`src/rtl/sm83_instr_assembler.sv`:
```
// sm83_instr_assembler: assembles SM83 opcode/operand bytes into whole
// instructions (CB prefix, 0-2 immediates, start PC) and queues them.
// Ports: clk, rst (async, active-high), flush/flush_pc, byte input
// handshake (in_valid/in_ready/in_byte), instruction output handshake
// (out_valid/out_ready plus out_opcode, out_is_cb, out_imm, out_len,
// out_pc, out_illegal) and count of queued entries.
module sm83_instr_assembler #(
  parameter int DEPTH = 4,
  parameter int PC_W = 16,
  parameter logic [PC_W-1:0] RESET_PC = '0
) (
  input  logic                       clk,
  input  logic                       rst,
  input  logic                       flush,
  input  logic [PC_W-1:0]            flush_pc,
  input  logic                       in_valid,
  output logic                       in_ready,
  input  logic [7:0]                 in_byte,
  output logic                       out_valid,
  input  logic                       out_ready,
  output logic [7:0]                 out_opcode,
  output logic                       out_is_cb,
  output logic [15:0]                out_imm,
  output logic [1:0]                 out_len,
  output logic [PC_W-1:0]            out_pc,
  output logic                       out_illegal,
  output logic [$clog2(DEPTH+1)-1:0] count
);

  localparam int CW = $clog2(DEPTH + 1);
  localparam int AW = $clog2(DEPTH);

  typedef struct packed {
    logic [7:0]      op;
    logic            cb;
    logic [15:0]     imm;
    logic [1:0]      len;
    logic [PC_W-1:0] pc;
    logic            ill;
  } ent_t;

  typedef enum logic [1:0] {
    S_OP,
    S_CB,
    S_IMM_LO,
    S_IMM_HI
  } state_t;

  function automatic logic [1:0] imm_cnt(input logic [7:0] op);
    logic [1:0] n;
    n = 2'd0;
    case (op)
      8'h06, 8'h0E, 8'h16, 8'h1E,
      8'h26, 8'h2E, 8'h36, 8'h3E,
      8'h10, 8'h18, 8'h20, 8'h28,
      8'h30, 8'h38, 8'hC6, 8'hCE,
      8'hD6, 8'hDE, 8'hE6, 8'hEE,
      8'hF6, 8'hFE, 8'hE0, 8'hF0,
      8'hE8, 8'hF8: n = 2'd1;
      8'h01, 8'h11, 8'h21, 8'h31,
      8'h08, 8'hC2, 8'hC3, 8'hC4,
      8'hCA, 8'hCC, 8'hCD, 8'hD2,
      8'hD4, 8'hDA, 8'hDC, 8'hEA,
      8'hFA: n = 2'd2;
      default: n = 2'd0;
    endcase
    return n;
  endfunction

  function automatic logic is_ill(input logic [7:0] op);
    logic r;
    r = 1'b0;
    case (op)
      8'hD3, 8'hDB, 8'hDD, 8'hE3,
      8'hE4, 8'hEB, 8'hEC, 8'hED,
      8'hF4, 8'hFC, 8'hFD: r = 1'b1;
      default: r = 1'b0;
    endcase
    return r;
  endfunction

  state_t          state_q, state_d;
  logic [PC_W-1:0] pc_q, pc_d;
  logic [PC_W-1:0] pcs_q, pcs_d;
  logic [7:0]      op_q, op_d;
  logic [7:0]      lo_q, lo_d;
  ent_t            mem_q [DEPTH];
  ent_t            mem_d [DEPTH];
  logic [AW-1:0]   wr_q, wr_d;
  logic [AW-1:0]   rd_q, rd_d;
  logic [CW-1:0]   cnt_q, cnt_d;

  logic accept;
  logic pop;
  logic push;
  ent_t ent;
  ent_t head;

  assign in_ready = !rst && !flush && (cnt_q != CW'(DEPTH));
  assign accept = in_valid && in_ready;
  assign out_valid = (cnt_q != '0);
  // A pop coinciding with flush is swallowed by the pointer reset.
  assign pop = out_valid && out_ready && !flush;
  assign count = cnt_q;

  always_comb begin
    state_d = state_q;
    pc_d = pc_q;
    pcs_d = pcs_q;
    op_d = op_q;
    lo_d = lo_q;
    push = 1'b0;
    ent = '0;
    if (flush) begin
      state_d = S_OP;
      pc_d = flush_pc;
    end else if (accept) begin
      pc_d = pc_q + PC_W'(1);
      unique case (state_q)
        S_OP: begin
          pcs_d = pc_q;
          op_d = in_byte;
          if (in_byte == 8'hCB) begin
            state_d = S_CB;
          end else if (imm_cnt(in_byte) == 2'd0) begin
            push = 1'b1;
            ent = '{op: in_byte, cb: 1'b0, imm: 16'h0,
                    len: 2'd1, pc: pc_q,
                    ill: is_ill(in_byte)};
          end else begin
            state_d = S_IMM_LO;
          end
        end
        S_CB: begin
          push = 1'b1;
          ent = '{op: in_byte, cb: 1'b1, imm: 16'h0,
                  len: 2'd2, pc: pcs_q, ill: 1'b0};
          state_d = S_OP;
        end
        S_IMM_LO: begin
          lo_d = in_byte;
          if (imm_cnt(op_q) == 2'd1) begin
            push = 1'b1;
            ent = '{op: op_q, cb: 1'b0,
                    imm: {8'h00, in_byte},
                    len: 2'd2, pc: pcs_q, ill: 1'b0};
            state_d = S_OP;
          end else begin
            state_d = S_IMM_HI;
          end
        end
        S_IMM_HI: begin
          push = 1'b1;
          ent = '{op: op_q, cb: 1'b0,
                  imm: {in_byte, lo_q},
                  len: 2'd3, pc: pcs_q, ill: 1'b0};
          state_d = S_OP;
        end
        default: state_d = S_OP;
      endcase
    end
  end

  always_comb begin
    mem_d = mem_q;
    wr_d = wr_q;
    rd_d = rd_q;
    cnt_d = cnt_q;
    if (flush) begin
      wr_d = '0;
      rd_d = '0;
      cnt_d = '0;
    end else begin
      if (push) begin
        mem_d[wr_q] = ent;
        wr_d = wr_q + AW'(1);
      end
      if (pop) begin
        rd_d = rd_q + AW'(1);
      end
      cnt_d = cnt_q + CW'(push) - CW'(pop);
    end
  end

  always_ff @(posedge clk or posedge rst) begin
    if (rst) begin
      state_q <= S_OP;
      pc_q <= RESET_PC;
      pcs_q <= RESET_PC;
      op_q <= '0;
      lo_q <= '0;
      wr_q <= '0;
      rd_q <= '0;
      cnt_q <= '0;
      for (int i = 0; i < DEPTH; i++) begin
        mem_q[i] <= '0;
      end
    end else begin
      state_q <= state_d;
      pc_q <= pc_d;
      pcs_q <= pcs_d;
      op_q <= op_d;
      lo_q <= lo_d;
      wr_q <= wr_d;
      rd_q <= rd_d;
      cnt_q <= cnt_d;
      mem_q <= mem_d;
    end
  end

  // Data fields read zero whenever the queue is empty.
  assign head = out_valid ? mem_q[rd_q] : '0;
  assign out_opcode = head.op;
  assign out_is_cb = head.cb;
  assign out_imm = head.imm;
  assign out_len = head.len;
  assign out_pc = head.pc;
  assign out_illegal = head.ill;

endmodule

```
`config.mk`:
```
export PLATFORM = ihp-sg13g2
export DESIGN_NAME = sm83_instr_assembler
export DESIGN_NICKNAME = d
export VERILOG_FILES = /design/src/rtl/sm83_instr_assembler.sv
export SDC_FILE = /design/constraint.sdc
export NUM_CORES = 1
export LEC_CHECK = 0
export ABC_AREA = 1
export BUFFER_PORTS_ARGS = -buffer_cell sg13g2_buf_2
export CORE_MARGIN = 17
export CORE_UTILIZATION = 30
export CTS_BUF_LIST = sg13g2_buf_2 sg13g2_buf_4 sg13g2_buf_8
export DETAILED_ROUTE_END_ITERATION = 10
export GPL_TIMING_DRIVEN = 0
export PLACE_DENSITY = 0.45
export SYNTH_ARGS = -nofsm -noshare
export SYNTH_HDL_FRONTEND = slang
export SYNTH_SLANG_ARGS = --single-unit
```
`constraint.sdc`:
```
create_clock -name clk -period 4.8 [get_ports clk]
set_input_delay 0.48 -clock clk [delete_from_list [all_inputs] [get_ports clk]]
set_output_delay 0.48 -clock clk [all_outputs]
set_load 0.03 [all_outputs]
```
==> flow_summary_export.csv, run 1 <==
group,metric,value,unit
timing,hold_slack,0.2934,ns
route,wl_per_cell,36.78,um
clock_tree,htreeDepth,3,
worst_hold_path,holdCritPathClass,"flip-flop to flip-flop",
synthesis,ys_types,32,
die,core_region_area,69360,um2
clock_tree,cts_setup_buffers,0,
timing,setup_viol,0,
route,vias_per_cell,6.385,
route,drc,0,
timing,maxSlewViolCount,0,
run_status,run_status,"completed",
clock_tree,insertion_delay,0.29,ns
pwr,ir_drop,3.402,mV
clock_tree,cts_made_buffers,39,
timing,slew_headroom,81.44,%
timing,finalHoldViolCount,0,
layout,fillers,4561,
layout,seq_area,11410,um2
layout,area_delta_synth_final,11.82,%
route,wl,56890,um
synthesis,yosysWarningCount,1,
clock_tree,cts_hold_buf,0,
timing,finClkSkew,0.01839,ns
global_routing,grt_pass1_wl,83500,um
clock_tree,post_cts_resize_count,0,
synthesis,synth_nets,1340,
synthesis,yosysSeqAreaShare,53.59,%
critical_path,critPathRequiredTime,4.96,ns
placement,dp_cells,1504,
global_routing,grt_pass1_vias,10650,
layout,mostFrequentLayoutCell,"a21oi_1",
synthesis,netlist_area,21300,um2
critical_path,crit_chain,"nor3_1, nor3_2, and2_1, buf_8, buf_1, nand4_1, nand2_2, inv_2, nor3_1, buf_8, buf_1, buf_16, buf_1, mux2_1",
route,drt_iter0_drc,475,
global_routing,grt_max_degree,9,
layout,multi_input_area,7904,um2
layout,final_cell_mix,"a21oi_1 (246), dfrbpq_1 (233), nor2_1 (171)",
run,drv_cap,0,
clock_tree,cts_root_buf,"buf_8",
die,start_util,30.71,%
layout,drive_gt1_share,12.15,%
timing,rsz0062_at_grt,"no",
clock_tree,cts_tree,"built",
timing,fmax,0.3573,GHz
global_routing,antenna_found_initial,0,
timing,period_share,58.31,%
route,firstDrtPassIters,4,
placement,hpwl,44520,um
clock_tree,clk_path_buf_depth,3,
synthesis,synth_cells,1311,
critical_path,crit_slowest_cell,"buf_1",
die,num_rows,69,
route,drtAntennaViolNets,0,
layout,fin_util,34.34,%
global_routing,grt_overflow,0,
critical_path,critPathMaxFanout,8,
critical_path,cp-start-kind,"flip-flop",
layout,diodes,0,
global_routing,grt_usage,8.244,%
die,die_x,300.5,um
die,die-area,90280,um2
pwr,leakage,2958,nW
critical_path,crit_type,"flip-flop to flip-flop",
clock_tree,cts.clk_slew.worst_paths,0.04,ns
die,n_tap_cell,0,
critical_path,crit_path_max_incr_delay,0.37,ns
placement,portBuffers,70,
timing,drv_fanout,0,
critical_path,cp.buffers_inverters,7,
synthesis,ys_seq_elements,233,
synthesis,synth.avg_cell_area,16.25,um2
route,vias,9878,
pwr,powerDensity,263.8,nW/um2
clock_tree,clkSinkCount,233,
timing,worst_pin_slew,0.4654,ns
die,io_pins,78,
critical_path,critPathArrivalTime,2.96,ns
critical_path,crit_path_end_kind,"flip-flop",
critical_path,cpMostUsedCell,"buf_1",
die,die_h,300.5,um
timing,fin_crit,2.799,ns
critical_path,cp_top_family,"buffers and inverters",
synthesis,synthFlopType,"dfrbpq_1",
layout,layoutNonFillerInstCount,1547,
layout,final_nets,1574,
placement,place_congestion,0.4780,
## area by class of cell
type	instances	area share, %
clock buffer	41	4.060
sequential	233	47.92
buffer	97	5.743
inverter	110	2.582
timing repair buffer	193	6.414
clock inverter	2	0.09903
multi-input combinational	871	33.18
## cells by family after synthesis
| family | Yosys count | synth area share, % |
|---|---|---|
| and+or+nand+nor | 419 | 15.78 |
| DFF | 233 | 53.59 |
| AOI/OAI and AO/OA | 411 | 17.96 |
| xor gates and xnor gates | 8 | 0.5452 |
| muxes | 33 | 2.820 |
| buffers and inverters | 207 | 9.311 |
## synth_stat cells (2+ instances only)
cell type / instances / area [um2]
dfrbpq_1: 233 / 11410
nor2_2: 8 / 87.09
buf_8: 34 / 802.0
nor2_1: 171 / 1241
buf_2: 7 / 63.50
a21oi_2: 3 / 43.55
nor3_1: 13 / 117.9
buf_4: 8 / 116.1
and3_1: 2 / 25.40
buf_1: 47 / 341.1
o21ai_1: 120 / 1089
inv_2: 3 / 21.77
a22oi_1: 40 / 433.9
inv_4: 2 / 21.77
nand2_1: 100 / 725.8
mux2_1: 32 / 580.6
xnor2_1: 6 / 87.09
xor2_1: 2 / 29.03
a21oi_1: 246 / 2232
and2_1: 2 / 18.14
nand2b_1: 60 / 544.3
nor2b_1: 5 / 45.36
nand3_1: 46 / 417.3
nand2_2: 8 / 87.09
inv_1: 105 / 571.5
nand4_1: 2 / 21.77
## per-layer routing
metal	GRT usage [%]	vias to the layer above	routed length [um]
Metal5	0	-	0
Metal1	-	5044	-
Metal3	14.50	115	27690
Metal2	18.81	4719	28570
Metal4	0.02356	0	635
## final timing paths
kind	slack, ns	startpoint	cells past startpoint	end
setup / recovery	2.00	count[1]	14	mem_q[173]
hold / removal	0.29	lo_q[1]	2	lo_q[1]
setup reg to reg	2.00	count[1]	14	mem_q[173]
hold reg to reg	0.29	lo_q[1]	2	lo_q[1]
max in group asynchronous	3.17	rst	6	mem_q[101]
min in group asynchronous	0.84	rst	4	mem_q[68]
## where the power goes
part	total (W)	internal (W)	switching, W
registers	0.00346	0.00331	0.000157
logic	0.00164	0.000590	0.00105
clock network	0.00118	0.000636	0.000544
## worst min-delay path: stages (launching register included)
cell and delay [ns]:
dfrbpq_1 0.18, nand2_1 0.04, o21ai_1 0.04
## stage by stage
step / TNS [ns] / area [um2] / power, W / setup slack, ns
floorplan: 0 / 21300 / 0.004532 / 0.1709
global placement: -435.73 / 21940 / 0.005104 / -1.950
detailed placement: 0 / 22830 / 0.005145 / 1.730
CTS: 0 / 23820 / 0.006308 / 1.964
global route: 0 / 23820 / 0.006585 / 1.775
finish: 0 / 23820 / 0.006282 / 2.001
## state kept, by name, summed over array words and instances (netlist names)
register,count
mem_q,176
pc_q,16
pcs_q,16
lo_q,8
op_q,8
count,3
rd_q,2
state_q,2
wr_q,2
No activity file was read; power rests on OpenSTA's default activity.
==> run 2: changes to the inputs <==
--- a/config.mk
+++ b/config.mk
@@ -5,7 +5,7 @@
 export SDC_FILE = /design/constraint.sdc
 export NUM_CORES = 1
 export LEC_CHECK = 0
-export ABC_AREA = 1
+export ABC_AREA = 0
 export BUFFER_PORTS_ARGS = -buffer_cell sg13g2_buf_2
 export CORE_MARGIN = 17
 export CORE_UTILIZATION = 30
==> constraint.sdc (replaced) <==
create_clock -name clk -period 2.5 [get_ports clk]
set_input_delay 0.25 -clock clk [delete_from_list [all_inputs] [get_ports clk]]
set_output_delay 0.25 -clock clk [all_outputs]
set_load 0.03 [all_outputs]
==> run 2 against run 1 <==
Global-route usage decreased by 1.1 points; sequential power increased by 61%; core utilization decreased by 0.30 points; register-to-register slack got worse by 1.9 ns; final cell count decreased by 18%; non-clock buffer count decreased by 19; count of clock-buffer cells in the layout unchanged; first-iteration DRC count increased by 7.4%; sequential share of layout area decreased by 0.78 points; die area increased by 1.8%.
==> flow_summary_export.csv, run 2 <==
group,metric,value,unit
synthesis,synth_most_common_cell,"dfrbpq_1",
clock_tree,cts.clk_slew.worst_paths,0.03,ns
clock_tree,cts_made_buffers,39,
timing,hold_slack,0.1271,ns
critical_path,cp_top_family,"buffers and inverters",
synthesis,ys_seq_elements,233,
global_routing,grt_overflow,0,
route,wl_per_cell,39.31,um
synthesis,synth.top_cells.by_count,"dfrbpq_1 (233), mux2_1 (160), o21ai_1 (119), inv_1 (73), and2_1 (55)",
synthesis,yosysSeqAreaShare,52.55,%
run_status,run_status,"completed",
critical_path,crit_chain,"buf_4, buf_2, inv_2, nor3_1, a21oi_1, buf_4, buf_1, nand2b_1, buf_4, buf_2, a21oi_1, buf_8, buf_4, buf_4, buf_2, mux2_1",
critical_path,cpMostUsedCell,"buf_4",
layout,final_cell_mix,"dfrbpq_1 (233), mux2_1 (160), buf_1 (137)",
clock_tree,htreeDepth,3,
route,drc,0,
synthesis,ys_types,36,
die,io_pins,78,
die,die_x,303.1,um
pwr,powerDensity,365.7,nW/um2
die,die_h,303.1,um
timing,period_share,94.09,%
clock_tree,clk_path_buf_depth,3,
synthesis,synth_nets,1072,
run,drv_cap,0,
clock_tree,cts_hold_buf,0,
timing,fin_tns_setup,0,ns
timing,finClkSkew,0.01003,ns
timing,fin_crit,2.352,ns
clock_tree,clkSinkCount,233,
global_routing,grt_pass1_wl,73990,um
synthesis,yosysTopAreaCellShare,52.55,%
synthesis,synth_largest_area_cell,"dfrbpq_1",
layout,drive_gt1_share,15.04,%
route,vias,8553,
synthesis,synthTopCellsByArea,"dfrbpq_1 (53%), mux2_1 (13%), mux4_1 (7.7%), o21ai_1 (5.0%), buf_8 (2.5%)",
pwr,ir_drop,3.903,mV
route,drt_iter0_drc,510,
global_routing,antenna_found_initial,0,
route,firstDrtPassIters,4,
pwr,total_power,0.008854,W
placement,place_congestion,0.4740,
pwr,leakage,3061,nW
route,vias_per_cell,6.735,
route,drtAntennaViolNets,0,
worst_hold_path,holdCritPathClass,"input port to flip-flop",
layout,fillers,4529,
placement,hpwl,38860,um
layout,reg_top3,"mem_q x176, pc_q x16, pcs_q x16",
layout,largest_register_ffs,176,
critical_path,crit_path_end_kind,"flip-flop",
timing,maxSlewViolCount,0,
synthesis,synthFlopType,"dfrbpq_1",
clock_tree,cts_root_buf,"buf_8",
die,n_tap_cell,0,
clock_tree,cts_tree,"built",
critical_path,crit_path_max_incr_delay,0.19,ns
route,wl,49920,um
synthesis,yosysWarningCount,1,
critical_path,critPathRequiredTime,2.66,ns
global_routing,grt_usage,7.112,%
global_routing,grt_pass1_vias,9354,
die,start_util,30.54,%
layout,mostFrequentLayoutCell,"dfrbpq_1",
global_routing,grt_max_degree,9,
placement,portBuffers,73,
die,num_rows,70,
layout,area_delta_synth_final,11.46,%
timing,fmax,0.4251,GHz
critical_path,r2r_slack,0.15,ns
critical_path,critPathArrivalTime,2.52,ns
synthesis,synth.avg_cell_area,20.83,um2
timing,finalHoldViolCount,0,
critical_path,crit_slowest_cell,"mux2_1",
timing,worst_pin_slew,0.5589,ns
synthesis,synth_cells,1043,
layout,top_register,"mem_q",
critical_path,cp.buffers_inverters,11,
critical_path,crit_type,"flip-flop to flip-flop",
synthesis,netlist_area,21720,um2
die,die-area,91860,um2
timing,drv_fanout,0,
timing,setup_viol,0,
critical_path,cp-start-kind,"flip-flop",
die,core_region_area,71120,um2
timing,rsz0062_at_grt,"no",
layout,diodes,0,
layout,final_nets,1297,
critical_path,critPathMaxFanout,8,
clock_tree,insertion_delay,0.29,ns
timing,slew_headroom,77.71,%
-- run 2: cell types whose count changed in the layout (fill, tap and decap cells not counted), moves of 44 or more --
cell,before,now
nor2_1,171,26
mux2_1,32,160
nand2_1,100,53
nand2b_1,60,10
a21oi_1,246,21
and2_1,2,55
mux4_1,0,44
-- run 2: cell families after synthesis --
group,share of synthesized area (%)
and+or+nand+nor,11.64
muxes,21.08
buffers and inverters,6.966
AOI/OAI and AO/OA,7.232
xor gates and xnor gates,0.5346
DFF,52.55
-- run 2: cell type report --
type	count	area [um2]	share of cell area, %
repair buffers	184	1497	6.183
inverters	75	413.7	1.709
clock buffers	41	967.1	3.994
clock inverters	2	23.59	0.09742
flip-flops and latches	233	11410	47.14
plain buffers	87	1101	4.549
multi-input cells	648	8794	36.32
-- run 2: stage by stage --
step	setup WS, ns	util (%)	cells	instance area, um2
final	0.1477	34.04	1270	24210
after global routing	0.02122	34.04	1270	24210
after CTS	0.05675	34.02	1270	24200
after detailed placement	-0.3842	32.61	1227	23190
after global placement	-1.096	31.47	1116	22390
after floorplan	0.04535	-	1043	21720
-- run 2: path summary, 6_finish.rpt --
check | start | endpoint | depth (start not counted)
max in group asynchronous | rst | mem_q[161] | 7
worst min-delay path | flush_pc[0] | pc_q[0] | 3
worst max register to register | state_q[1] | mem_q[99] | 16
worst min register to register | mem_q[18] | mem_q[18] | 2
min in group asynchronous | rst | state_q[1] | 4
worst max-delay path | state_q[1] | mem_q[99] | 16
-- run 2: power breakdown --
| group | total (W) | internal [W] | switching, W |
|---|---|---|---|
| logic | 0.00106 | 0.000520 | 0.000543 |
| clock network | 0.00222 | 0.00122 | 0.000999 |
| registers | 0.00557 | 0.00545 | 0.000117 |
| total | 0.00885 | 0.00719 | 0.00166 |
-- run 2: repair_timing --
action	4_1_cts	5_1_grt
gates resized for setup	7	7
setup buffers	0	0
endpoints found under the hold margin	0	0
cloned	0	0
setup endpoints to repair	38	76
-- run 2: per-layer routing --
layer   up-vias  track usage [%]  wire length (um)
Metal5        -                0                 9
Metal4        2           0.2585              1357
Metal3      145            12.25             24120
Metal2     4051            16.35             24440
Metal1     4355                -                 -
-- run 2: worst reg2reg max path: cells and delay by family, from the launching register on --
family / cells / stage delay, ns
buffers and inverters: 11 / 1.38
AND/OR/NAND/NOR: 2 / 0.24
AO/OA/AOI/OAI: 2 / 0.24
multiplexers: 1 / 0.19
flip-flops: 1 / 0.18
==> run 3: changes to the inputs <==
--- a/config.mk
+++ b/config.mk
@@ -8,11 +8,11 @@
 export ABC_AREA = 0
 export BUFFER_PORTS_ARGS = -buffer_cell sg13g2_buf_2
 export CORE_MARGIN = 17
-export CORE_UTILIZATION = 30
+export CORE_UTILIZATION = 48
 export CTS_BUF_LIST = sg13g2_buf_2 sg13g2_buf_4 sg13g2_buf_8
 export DETAILED_ROUTE_END_ITERATION = 10
 export GPL_TIMING_DRIVEN = 0
-export PLACE_DENSITY = 0.45
+export PLACE_DENSITY = 0.67
 export SYNTH_ARGS = -nofsm -noshare
 export SYNTH_HDL_FRONTEND = slang
 export SYNTH_SLANG_ARGS = --single-unit
==> run 3 against run 2 <==
Combinational power about the same; flip-flop and latch count is the same; via count is 1.1% lower; final cell count up 0.24%; clock power down 2%; critical endpoint is now out_pc[7].
==> flow_summary_export.csv, run 3 (synthesis gave the netlist of run 2 again) <==
group,metric,value,unit
run_status,run_status,"completed",
timing,fin_crit,2.333,ns
route,firstDrtPassIters,4,
layout,area_delta_synth_final,11.54,%
pwr,leakage,1388,nW
clock_tree,cts_root_buf,"buf_8",
pwr,ir_drop,4.089,mV
timing,maxSlewViolCount,0,
route,wl_metal3,21310,um
timing,setup_slack,0.1667,ns
layout,final_nets,1300,
clock_tree,clkSinkCount,233,
timing,fmax,0.4286,GHz
placement,portBuffers,73,
critical_path,r2r_slack,0.17,ns
die,die_x,246.7,um
critical_path,cp-start-kind,"flip-flop",
route,wl_metal4,827,um
pwr,powerDensity,363.2,nW/um2
die,start_util,49.25,%
route,vias,8460,
layout,final_cell_mix,"dfrbpq_1 (233), mux2_1 (160), buf_1 (145)",
timing,worst_pin_slew,0.6024,ns
layout,mostFrequentLayoutCell,"dfrbpq_1",
critical_path,cpMostUsedCell,"buf_1",
critical_path,crit_slowest_cell,"buf_1",
layout,fillers,2342,
critical_path,crit_type,"flip-flop to output pin",
die,core_region_area,44110,um2
critical_path,crit_path_max_incr_delay,0.38,ns
die,io_pins,78,
timing,finalHoldViolCount,0,
global_routing,antenna_found_initial,0,
critical_path,critPathRequiredTime,2.25,ns
global_routing,grt_max_degree,9,
critical_path,worstReg2RegEnd,"mem_q[99]",
timing,setup_viol,0,
worst_hold_path,hp-start,"flush_pc[0]",
clock_tree,insertion_delay,0.28,ns
placement,dp_slack,-0.1949,ns
critical_path,critPathMaxFanout,8,
clock_tree,cts_hold_buf,0,
layout,diodes,0,
die,die-area,60880,um2
global_routing,grt_pass1_wl,66780,um
timing,finClkSkew,0.01490,ns
critical_path,r2r-start,"state_q[1]",
clock_tree,cts_tree,"built",
timing,period_share,93.33,%
placement,place_area,23210,um2
route,wl_per_cell,34.49,um
global_routing,grt_pass1_vias,9059,
layout,reg_top3,"mem_q x176, pc_q x16, pcs_q x16",
die,die_h,246.7,um
critical_path,crit_chain,"buf_1, buf_1, buf_1, buf_1, mux4_1, and2_1, buf_2",
timing,fin_tns_setup,0,ns
clock_tree,clk_path_buf_depth,3,
route,drtAntennaViolNets,0,
layout,top_register,"mem_q",
placement,hpwl,33940,um
route,drc,0,
route,wl,43910,um
critical_path,critPathArrivalTime,2.08,ns
global_routing,grt_usage,9.526,%
die,n_tap_cell,0,
route,drt_iter0_drc,427,
worst_hold_path,holdCritPathClass,"input port to flip-flop",
critical_path,crit_path_end_kind,"output pin",
die,num_rows,55,
timing,rsz0062_at_grt,"no",
clock_tree,htreeDepth,3,
timing,slew_headroom,75.98,%
layout,largest_register_ffs,176,
timing,drv_fanout,0,
global_routing,grt_overflow,0,
clock_tree,cts_setup_buffers,0,
run,drv_cap,0,
route,vias_per_cell,6.646,
layout,drive_gt1_share,14.61,%
critical_path,ff2ff_path_depth,16,
clock_tree,cts_made_buffers,39,
layout,finalInstanceArea,24230,um2
route,wl_metal2,21770,um
worst_hold_path,whs_path_depth,3,
placement,place_congestion,0.4982,
clock_tree,cts.clk_slew.worst_paths,0.03,ns
worst_hold_path,hold_end,"pc_q[0]",
[run 3: cell count changes in the layout (fill, tap and decap cells not counted), sizes merged]
cell / change
buf: +3
[run 3: worst max path at each step]
stage               startpoint         to  slack, ns  cells past startpoint
floorplan                  rst   count[0]       0.05                      1
global placement           rst  mem_q[65]      -0.86                      2
detailed placement  state_q[1]  mem_q[95]      -0.19                     16
CTS                 state_q[1]  mem_q[99]       0.02                     16
global route           rd_q[0]  out_pc[7]       0.02                      7
finish                 rd_q[0]  out_pc[7]       0.17                      7
[run 3: cell type report]
type,instances,area [um2],share of cell area (%)
Buffer,87,1101,4.546
Clock inverter,2,23.59,0.09736
Timing Repair Buffer,187,1510,6.231
Clock buffer,41,967.1,3.992
Inverter,75,417.3,1.722
Multi-Input combinational cell,648,8794,36.30
Sequential cell,233,11410,47.11
[run 3: repair_timing]
| action | in CTS | in global routing |
|---|---|---|
| endpoints found under the setup margin | 32 | 44 |
| gates cloned | 0 | 0 |
| gates resized for setup | 5 | 5 |
[run 3: critical path, delay by kind of cell, from the launching register on]
family	cells	cell delay [ns]
mux	1	0.34
simple gates	1	0.09
flops	1	0.18
buf+inv	5	1.19
[run 3: per-layer routing]
layer / up-vias / GRT usage [%] / part of all wire [%]
Metal1: 4355 / - / -
Metal5: - / 0 / 0
Metal4: 0 / 0.06422 / 1.9
Metal2: 3962 / 22.19 / 50
Metal3: 143 / 16.41 / 49
[run 3: power breakdown]
group | internal [W] | total (W) | switching (W)
Clock | 0.00122 | 0.00218 | 0.000959
Sequential | 0.00545 | 0.00557 | 0.000119
Combinational | 0.000521 | 0.00105 | 0.000528
Total | 0.00719 | 0.00880 | 0.00161
[run 3: per-stage QoR]
stage / util (%) / cells / hold slack [ns] / total power (W)
final: 54.93 / 1273 / 0.1353 / 0.008799
after global routing: 54.93 / 1273 / 0.1061 / 0.009067
after CTS: 54.90 / 1273 / 0.1141 / 0.008817
after detailed placement: 52.63 / 1230 / 0.2924 / 0.006670
after global placement: 50.75 / 1116 / 0.2887 / 0.006633
after floorplan: - / 1043 / 0.2762 / 0.006368
